File: config.mk
export PLATFORM = ihp-sg13g2
export DESIGN_NAME = frame_buf_pp
export DESIGN_NICKNAME = d
export VERILOG_FILES = /design/src/rtl/frame_buf_pkg.sv /design/src/rtl/fb_ram.sv /design/src/rtl/frame_buf_pp.sv
export SDC_FILE = /design/constraint.sdc
export NUM_CORES = 1
export LEC_CHECK = 0
export BUFFER_PORTS_ARGS = -buffer_cell sg13g2_buf_2
export CAP_MARGIN = 0
export CELL_PAD_IN_SITES_DETAIL_PLACEMENT = 1
export CELL_PAD_IN_SITES_GLOBAL_PLACEMENT = 2
export CORE_MARGIN = 30
export CORE_UTILIZATION = 48
export CTS_CLUSTER_DIAMETER = 60
export DETAILED_ROUTE_END_ITERATION = 8
export PLACE_DENSITY_LB_ADDON = 0.1
export SETUP_SLACK_MARGIN = 0.15
export SLEW_MARGIN = 20
export SYNTH_ARGS = -nofsm -noshare
export SYNTH_HDL_FRONTEND = slang
export SYNTH_SLANG_ARGS = --single-unit
File: constraint.sdc
create_clock -name clk -period 2 [get_ports clk]
set_input_delay 0.2 -clock clk [delete_from_list [all_inputs] [get_ports clk]]
set_output_delay 0.2 -clock clk [all_outputs]
set_load 0.05 [all_outputs]
File: src/rtl/frame_buf_pkg.sv
// Shared definitions for the ping-pong frame buffer: bank state encoding
// and default sizing parameters.
package frame_buf_pkg;

    // Occupancy of one frame bank
    typedef enum logic {
        BANK_EMPTY = 1'b0,
        BANK_FULL  = 1'b1
    } bank_state_e;

    localparam int DEF_DATA_WIDTH   = 24;
    localparam int DEF_FRAME_PIXELS = 16;

endpackage

File: src/rtl/fb_ram.sv
// Single-clock simple dual-port RAM with a registered read port.
// The read register is resettable so the buffer output starts at zero,
// and it holds its value when no read is issued.
module fb_ram #(
    parameter int DATA_WIDTH = 24,
    parameter int DEPTH      = 32,
    parameter int AW         = $clog2(DEPTH)
) (
    input  logic                  clk,
    input  logic                  rst_n,
    input  logic                  we,
    input  logic [AW-1:0]         waddr,
    input  logic [DATA_WIDTH-1:0] wdata,
    input  logic                  re,
    input  logic [AW-1:0]         raddr,
    output logic [DATA_WIDTH-1:0] rdata
);

    logic [DATA_WIDTH-1:0] mem [DEPTH];

    // Write port: array contents are never reset
    always_ff @(posedge clk) begin
        if (we) begin
            mem[waddr] <= wdata;
        end
    end

    // Registered read port: updates only on a read, otherwise holds
    always_ff @(posedge clk or negedge rst_n) begin
        if (!rst_n) begin
            rdata <= '0;
        end else if (re) begin
            rdata <= mem[raddr];
        end
    end

endmodule

File: src/rtl/frame_buf_pp.sv
// Ping-pong frame buffer: two banks of FRAME_PIXELS words. The writer fills
// one EMPTY bank while the reader drains the other FULL bank. In repeat mode
// the reader replays the last frame until a newer frame is complete.
//
// Handshake: wr_ready / rd_ready depend only on registered bank state. A
// write (read) is accepted on a rising edge where wr_en_in && wr_ready
// (rd_en_in && rd_ready). A refused request has no effect other than a
// one-cycle overflow (underflow) pulse the following cycle. Read data
// appears on data_out with data_valid one cycle after the accepted request.
module frame_buf_pp
    import frame_buf_pkg::*;
#(
    parameter int DATA_WIDTH   = DEF_DATA_WIDTH,
    parameter int FRAME_PIXELS = DEF_FRAME_PIXELS,
    parameter int ADDR_WIDTH   = $clog2(FRAME_PIXELS)
) (
    input  logic                  clk,
    input  logic                  reset,
    input  logic                  wr_en_in,
    input  logic [DATA_WIDTH-1:0] data_in,
    input  logic                  rd_en_in,
    input  logic                  rpt_en_in,
    output logic [DATA_WIDTH-1:0] data_out,
    output logic                  data_valid,
    output logic                  wr_ready,
    output logic                  rd_ready,
    output logic                  rd_sof,
    output logic                  overflow,
    output logic                  underflow,
    // Internal state exposed for observation
    output logic [1:0]            dbg_bank_full,
    output logic                  dbg_wr_bank,
    output logic                  dbg_rd_bank,
    output logic [ADDR_WIDTH-1:0] dbg_wr_cnt,
    output logic [ADDR_WIDTH-1:0] dbg_rd_cnt
);

    localparam int RAM_DEPTH = 2 * FRAME_PIXELS;
    localparam int RAM_AW    = $clog2(RAM_DEPTH);
    localparam logic [ADDR_WIDTH-1:0] LAST_IDX   = ADDR_WIDTH'(FRAME_PIXELS - 1);
    localparam logic [RAM_AW-1:0]     BANK1_BASE = RAM_AW'(FRAME_PIXELS);

    bank_state_e           bank_q [2];
    bank_state_e           bank_d [2];
    logic                  wr_bank;
    logic                  rd_bank;
    logic [ADDR_WIDTH-1:0] wr_cnt;
    logic [ADDR_WIDTH-1:0] rd_cnt;

    logic                  wr_acc;
    logic                  rd_acc;
    logic                  wr_done;
    logic                  rd_last;
    logic                  rd_release;
    logic [RAM_AW-1:0]     ram_waddr;
    logic [RAM_AW-1:0]     ram_raddr;

    assign wr_ready = (bank_q[wr_bank] == BANK_EMPTY);
    assign rd_ready = (bank_q[rd_bank] == BANK_FULL);
    assign wr_acc   = wr_en_in && wr_ready;
    assign rd_acc   = rd_en_in && rd_ready;
    assign wr_done  = wr_acc && (wr_cnt == LAST_IDX);
    assign rd_last  = rd_acc && (rd_cnt == LAST_IDX);
    // Leave the bank unless repeating is requested and no newer frame waits
    assign rd_release = rd_last && (!rpt_en_in || (bank_q[~rd_bank] == BANK_FULL));

    assign ram_waddr = (wr_bank ? BANK1_BASE : '0) + RAM_AW'(wr_cnt);
    assign ram_raddr = (rd_bank ? BANK1_BASE : '0) + RAM_AW'(rd_cnt);

    assign dbg_bank_full = {bank_q[1] == BANK_FULL, bank_q[0] == BANK_FULL};
    assign dbg_wr_bank   = wr_bank;
    assign dbg_rd_bank   = rd_bank;
    assign dbg_wr_cnt    = wr_cnt;
    assign dbg_rd_cnt    = rd_cnt;

    // Next bank state: a completed write fills, a released read frees.
    // Both can happen in one cycle only on opposite banks.
    always_comb begin
        bank_d[0] = bank_q[0];
        bank_d[1] = bank_q[1];
        if (wr_done) begin
            bank_d[wr_bank] = BANK_FULL;
        end
        if (rd_release) begin
            bank_d[rd_bank] = BANK_EMPTY;
        end
    end

    // Bank state register
    always_ff @(posedge clk or negedge reset) begin
        if (!reset) begin
            bank_q[0] <= BANK_EMPTY;
            bank_q[1] <= BANK_EMPTY;
        end else begin
            bank_q[0] <= bank_d[0];
            bank_q[1] <= bank_d[1];
        end
    end

    // Write pointer and pixel counter
    always_ff @(posedge clk or negedge reset) begin
        if (!reset) begin
            wr_bank <= 1'b0;
            wr_cnt  <= '0;
        end else if (wr_acc) begin
            if (wr_done) begin
                wr_cnt  <= '0;
                wr_bank <= ~wr_bank;
            end else begin
                wr_cnt <= wr_cnt + 1'b1;
            end
        end
    end

    // Read pointer and pixel counter
    always_ff @(posedge clk or negedge reset) begin
        if (!reset) begin
            rd_bank <= 1'b0;
            rd_cnt  <= '0;
        end else if (rd_acc) begin
            if (rd_last) begin
                rd_cnt <= '0;
            end else begin
                rd_cnt <= rd_cnt + 1'b1;
            end
            if (rd_release) begin
                rd_bank <= ~rd_bank;
            end
        end
    end

    // Status pulses aligned with the registered read data
    always_ff @(posedge clk or negedge reset) begin
        if (!reset) begin
            data_valid <= 1'b0;
            rd_sof     <= 1'b0;
            overflow   <= 1'b0;
            underflow  <= 1'b0;
        end else begin
            data_valid <= rd_acc;
            rd_sof     <= rd_acc && (rd_cnt == '0);
            overflow   <= wr_en_in && !wr_ready;
            underflow  <= rd_en_in && !rd_ready;
        end
    end

    fb_ram #(
        .DATA_WIDTH (DATA_WIDTH),
        .DEPTH      (RAM_DEPTH),
        .AW         (RAM_AW)
    ) u_ram (
        .clk   (clk),
        .rst_n (reset),
        .we    (wr_acc),
        .waddr (ram_waddr),
        .wdata (data_in),
        .re    (rd_acc),
        .raddr (ram_raddr),
        .rdata (data_out)
    );

endmodule

==> impl_metrics.ini, run 1 <==
[hold_path]
holdPathStages = 2
hold_path_class = primary input to flop
hold_end = u_ram.mem[23][8]
hold_path_startpoint = data_in[8]

[outcome]
status = finished, violations left
violations = max-fanout violations

[critical_path]
worstSetupStartpoint = dbg_wr_bank
crit-reg2reg-launch = dbg_wr_bank
path_class = flop to flop
rr_worst_depth = 7
critPathArrivalTime_ns = 2.07
ff2ff_setup_slack_ns = 0.22
r2r_end = u_ram.mem[17][5]
path_max_fanout = 8
end_kind = flop
critPathRequiredTime_ns = 2.29
start_kind = flop

[flow_run]
maxCapViolCount = 0

[timing]
post-route-period-util = 0.890
fin_setup_tns_ns = 0
worst_pin_slew_ns = 0.430
fin_crit_ns = 1.78
hold_viol_final = 0
finClkSkew_ns = 0.0126
fmax_ghz = 0.562
setup_viol = 0
drv_fanout = 1
slew-limit-headroom = 0.829
rsz0062_at_grt = yes
slew_viol_final = 0

[floorplanning]
coreArea_sq_um = 143000
die_y_um = 439
pin_count = 71
row_count = 100
initial_core_util = 0.481
die_w_um = 439
taps = 0
dieArea_sq_um = 192000

[cts]
cts_max_level = 5
cts-root-buf = buf_16
clkTransAtPathRegs_ns = 0.02
cts_sinks = 808
numCtsBuffers = 163
cts_tree = built
cts_buffer_depth = 4
clk_latency_ns = 0.40

[placement]
place_congestion = 0.467
placed_cells = 3483
port_buffers = 70
dpl.hpwl_um = 116000

[route]
drtIter0Drc = 1062
vias = 23200
via_per_inst = 6.21
wl_per_cell_um = 41.8
finalWirelength_um = 156000
drt-metal2-wl_um = 86700
metal3_wirelength_um = 66600
antenna_left = 0
wl_metal4_um = 2740
drt-pass1-iter-count = 5
drc_errors = 0

[cells_and_area]
final_layout_size_suffix_gt1_frac = 0.122
final_common_cell = mux2_1
area_growth_pct = 21.1
num-nets-final = 3696
antenna_cells = 0
fin_cells = 3731
final_cell_mix = mux2_1 (822), dfrbpq_1 (807), tiehi (768)

[synthesis]
synthesis.area_sq_um = 68800
syn_inst = 2531
ys_ff_latch = 808
synth_warnings = 1
syn_avg_cell_area_sq_um = 27.2
synth_seq_area_share = 0.576
yosysUniqueCellTypes = 35

[grt]
grt_usage = 0.105
grt_pass1_wl_um = 224000
grt_max_degree = 17
grt_pass1_vias = 25600
antenna_found_initial = 2
overflow = 0

[power]
p_int_mw = 35.5
seqPwrFrac = 0.530
p_sw_mw = 6.33
clockPowerShare = 0.454
p_leak_nw = 4050
pwr_density_cell_nw_per_um2 = 502
switching_share = 0.151
vdd_drop_max_mv = 11.0
comb_power_share = 0.016
## what timing repair did
item	4_1_cts	5_1_grt
endpoints found under the hold margin	21	0
pin swaps	0	2
gates resized for setup	3	8
setup buffers	0	8
endpoints found under the setup margin	22	73
gates cloned	0	0
hold buffers	11	0
## cell usage after synthesis (all sizes together)
cell type | count | share of area
a21oi | 74 | 0.0098
a221oi | 71 | 0.015
a22oi | 19 | 0.0030
and2 | 6 | 0.00079
and3 | 5 | 0.00092
buf | 284 | 0.057
dfrbpq | 808 | 0.58
dlygate4sd2 | 20 | 0.0042
inv | 10 | 0.00082
mux2 | 827 | 0.22
mux4 | 145 | 0.080
nand2 | 56 | 0.0064
nand2b | 30 | 0.0041
nand3 | 15 | 0.0020
nand3b | 1 | 0.00018
nand4 | 9 | 0.0014
nor2 | 46 | 0.0049
nor2b | 64 | 0.0085
nor3 | 14 | 0.0024
nor4 | 1 | 0.00016
o21ai | 17 | 0.0022
tiehi | 1 | 0.00011
xnor2 | 5 | 0.0011
xor2 | 3 | 0.00063
## metrics by stage
step	cell area, sq um	power, mW	utilization	hold WS (ns)	worst slack [ns]
after floorplan	74300	22.8	-	0.297	0.423
after global placement	74500	22.9	0.521	0.301	0.209
after detailed placement	74500	22.9	0.521	0.307	0.00302
after CTS	83200	41.8	0.582	0.00779	0.168
after global routing	83300	42.6	0.583	0.00237	0.145
final	83300	41.8	0.583	0.0699	0.220
## worst max-delay path by stage
stage / to / slack [ns] / depth (start not counted)
floorplan: u_ram.mem[15][10] / 0.42 / 11
global placement: u_ram.mem[29][11] / 0.21 / 7
detailed placement: u_ram.rdata[1] / 0.003 / 9
CTS: u_ram.mem[29][17] / 0.17 / 7
global route: u_ram.mem[17][21] / 0.14 / 7
finish: u_ram.mem[17][5] / 0.22 / 7
## kinds of logic (layout without fill, tap and decap cells)
| family | count (synthesis) | after routing | synth area share |
|---|---|---|---|
| AOI/OAI and AO/OA | 181 | 181 | 0.0300 |
| DFF | 808 | 808 | 0.576 |
| muxes | 972 | 972 | 0.299 |
| other | 1 | 768 | 0.000106 |
| buffers and inverters | 314 | 747 | 0.0622 |
| xor gates and xnor gates | 8 | 8 | 0.00169 |
| and+or+nand+nor | 247 | 247 | 0.0318 |
## power by group through the flow
stage	logic (mW)	registers, mW	clock network (mW)
final	0.665	22.2	19.0
after CTS	0.629	22.1	19.0
after global routing	0.744	22.2	19.7
after detailed placement	0.611	22.3	0
after global placement	0.597	22.3	0
after floorplan	0.466	22.3	0
## per-layer routing
layer / vias up / part of all wire / track usage
Metal5: - / 0 / 0
Metal4: 0 / 0.018 / 0.00353
Metal3: 257 / 0.43 / 0.164
Metal2: 11300 / 0.56 / 0.261
Metal1: 11600 / - / -
## state kept, by name, indices dropped and copies added, names as in the netlist
name	count
overflow	1
u_ram.rdata	24
rd_sof	1
underflow	1
dbg_bank_full	2
dbg_rd_bank	1
u_ram.mem	768
data_valid	1
dbg_wr_cnt	4
dbg_wr_bank	1
dbg_rd_cnt	4
## area by class of cell
class	instances	area [sq um]
Clock buffer	183	8170
Clock inverter	46	303
Fill cell	7928	59700
Inverter	10	56.2
Multi-Input combinational cell	1408	24900
Sequential cell	808	39600
Tie cell	768	5570
Timing Repair Buffer	508	4700
## worst max-delay path, stage by stage (launching register included)
cell and delay (ns):
dfrbpq_1 0.23, mux2_2 0.23, nor3_2 0.22, nor2b_2 0.20
nand2_1 0.19, buf_2 0.26, buf_1 0.17, mux2_1 0.15
No activity file was read; power rests on OpenSTA's default activity.
==> run 2, diff against run 1 <==
- ABC_AREA: default -> 1
- CORE_UTILIZATION: 48 -> 42
==> run 2 against run 1 <==
  * Cell area up 2.9%
  * Fmax up 2.7%
  * The flow still finishes with violations (max-fanout violations)
  * Global-route usage up 0.17 points
==> impl_metrics.ini, run 2 <==
[outcome]
status = finished, violations left
violations = max-fanout violations

[cells_and_area]
final_layout_size_suffix_gt1_frac = 0.104
largest_reg_flops = 768
top_regs = u_ram.mem x768, u_ram.rdata x24
multi_input_area_sq_um = 24600
post-route-util = 0.530
fin_cells = 5581
area_growth_pct = 25.1
final_common_cell = nand2_1
final_cell_mix = nand2_1 (1307), dfrbpq_1 (805), o21ai_1 (782)
nFillCells = 10700
seqCellArea_sq_um = 39600
largest-register = u_ram.mem
num-nets-final = 5539

[power]
seqPwrFrac = 0.476
comb_power_share = 0.202
clockPowerShare = 0.321
switching_share = 0.260
pwr_density_cell_nw_per_um2 = 704
p_int_mw = 44.7
p_leak_nw = 4760
p_sw_mw = 15.7
p_total_mw = 60.4
vdd_drop_max_mv = 14.9

[critical_path]
path_max_fanout = 8
critPathRequiredTime_ns = 2.27
ff2ff_setup_slack_ns = 0.27
r2r_end = u_ram.mem[21][9]
crit-reg2reg-launch = dbg_bank_full[1]
critPathArrivalTime_ns = 2.01
end_kind = flop
start_kind = flop
rr_worst_depth = 10
path_class = flop to flop

[cts]
numCtsBuffers = 170
cts_max_level = 5
cts_sinks = 808
clkTransAtPathRegs_ns = 0.02
cts_buffer_depth = 4
cts_tree = built
cts-root-buf = buf_16
clk_latency_ns = 0.41

[synthesis]
synth_seq_area_share = 0.578
yosysMostFrequentCell = nand2_1
synth_common_cells = nand2_1 (1308), dfrbpq_1 (808), o21ai_1 (782), nor2b_1 (216), buf_1 (172)
synth_warnings = 1
yosysUniqueCellTypes = 26
ys_ff_latch = 808
synth-main-ff-cell = dfrbpq_1
post-synth-top-area-cell = dfrbpq_1
synth_top_area_share = 0.578
synth_area_leaders = dfrbpq_1 (58%), nand2_1 (14%), o21ai_1 (10%)
synthesis.area_sq_um = 68500
syn_avg_cell_area_sq_um = 16.4
syn_inst = 4177

[grt]
antenna_found_initial = 3
grt_usage = 0.106
grt_max_degree = 17
grt_pass1_wl_um = 261000
overflow = 0
grt_pass1_vias = 33700

[floorplanning]
initial_core_util = 0.424
taps = 0
coreArea_sq_um = 162000
row_count = 106
dieArea_sq_um = 215000
die_y_um = 464
pin_count = 71
die_w_um = 464

[timing]
fmax_ghz = 0.577
worst_pin_slew_ns = 0.588
hold_viol_final = 0
hold_ws_ns = 0.0960
drv_fanout = 1
fin_setup_tns_ns = 0
rsz0062_at_grt = no
finClkSkew_ns = 0.0125
setup_viol = 0
slew-limit-headroom = 0.766
post-route-period-util = 0.866
fin_crit_ns = 1.73
slew_viol_final = 0

[route]
via_per_inst = 5.72
drtIter0Drc = 1610
drt-pass1-iter-count = 5
antenna_left = 0
finalWirelength_um = 180000
wl_per_cell_um = 32.2
drc_errors = 0
vias = 31900

[placement]
dpl.hpwl_um = 136000
port_buffers = 70
place_congestion = 0.483
placed_cells = 5289

[hold_path]
hold_path_class = primary input to async pin

[flow_run]
maxCapViolCount = 0
## run 2: cell types whose count changed in the layout (fill, tap and decap cells not counted), sizes merged, moves of 48 or more
cell,delta
nand2,+1280
mux2,-827
o21ai,+765
buf,+277
nand3,+155
nor2b,+152
mux4,-145
a22oi,+141
a21oi,+74
a221oi,-71
nor2,+50
inv,+48
## run 2: worst max-delay path by stage
stage	startpoint	endpoint	slack [ns]	depth (start not counted)
after floorplan	dbg_bank_full[0]	u_ram.mem[15][14]	0.17	11
after global placement	dbg_rd_cnt[1]	u_ram.rdata[11]	-0.07	14
after detailed placement	dbg_rd_cnt[1]	u_ram.rdata[11]	-0.10	14
after CTS	dbg_rd_cnt[1]	u_ram.rdata[11]	0.15	14
after global routing	dbg_bank_full[1]	u_ram.mem[31][23]	0.14	12
final	dbg_bank_full[1]	u_ram.mem[21][9]	0.27	10
## run 2: layout make-up
class,count,area share
multi-input combinational,2938,0.287
clock inverter,54,0.00427
antenna,1,0.0000635
inverter,50,0.00326
clock buffer,188,0.0967
timing repair buffer,774,0.0825
sequential,808,0.462
tie,768,0.0650
## run 2: routing by layer
metal | up-vias | share of wire | global-route usage | wire (um)
Metal2 | 15000 | 0.53 | 0.256 | 95600
Metal1 | 16500 | - | - | -
Metal5 | - | 0 | 0 | 0
Metal3 | 373 | 0.45 | 0.175 | 81000
Metal4 | 0 | 0.018 | 0.00108 | 3310
## run 2: cell families after synthesis
kind of cell / share of synthesized area
xor gates and xnor gates: 0.00127
AOI/OAI and AO/OA: 0.149
and+or+nand+nor: 0.208
buffers and inverters: 0.0648
other: 0.000106
DFF: 0.578
## run 2: worst max-delay path, cell delays in order (launching register included)
cell and delay (ns):
dfrbpq_1 0.23, inv_1 0.10, nand2_1 0.06, o21ai_1 0.09
nand2_2 0.15, nor3_1 0.16, buf_1 0.21, nand2_2 0.23
buf_4 0.16, buf_2 0.12, o21ai_1 0.09
## run 2: through the flow
| stage | worst slack, ns | instance area (sq um) |
|---|---|---|
| after floorplan | 0.173 | 74100 |
| after global placement | -0.0716 | 76400 |
| after detailed placement | -0.101 | 76400 |
| after CTS | 0.150 | 85200 |
| after global routing | 0.142 | 85800 |
| final | 0.267 | 85800 |
## run 2: repair_timing
action / in CTS / in global routing
setup endpoints to repair: 24 / 186
setup buffers: 2 / 42
hold endpoints to repair: 9 / 1
hold buffers: 4 / 1
pin swaps: 1 / 6
resized for setup: 17 / 34
## run 2: power groups by stage
stage	logic [mW]	registers (mW)	clock network, mW
finish	12.2	28.8	19.4
global route	13.6	29.0	20.1
CTS	12.1	28.8	19.4
detailed placement	12.0	28.9	0
global placement	11.8	28.9	0
floorplan	6.54	28.9	0
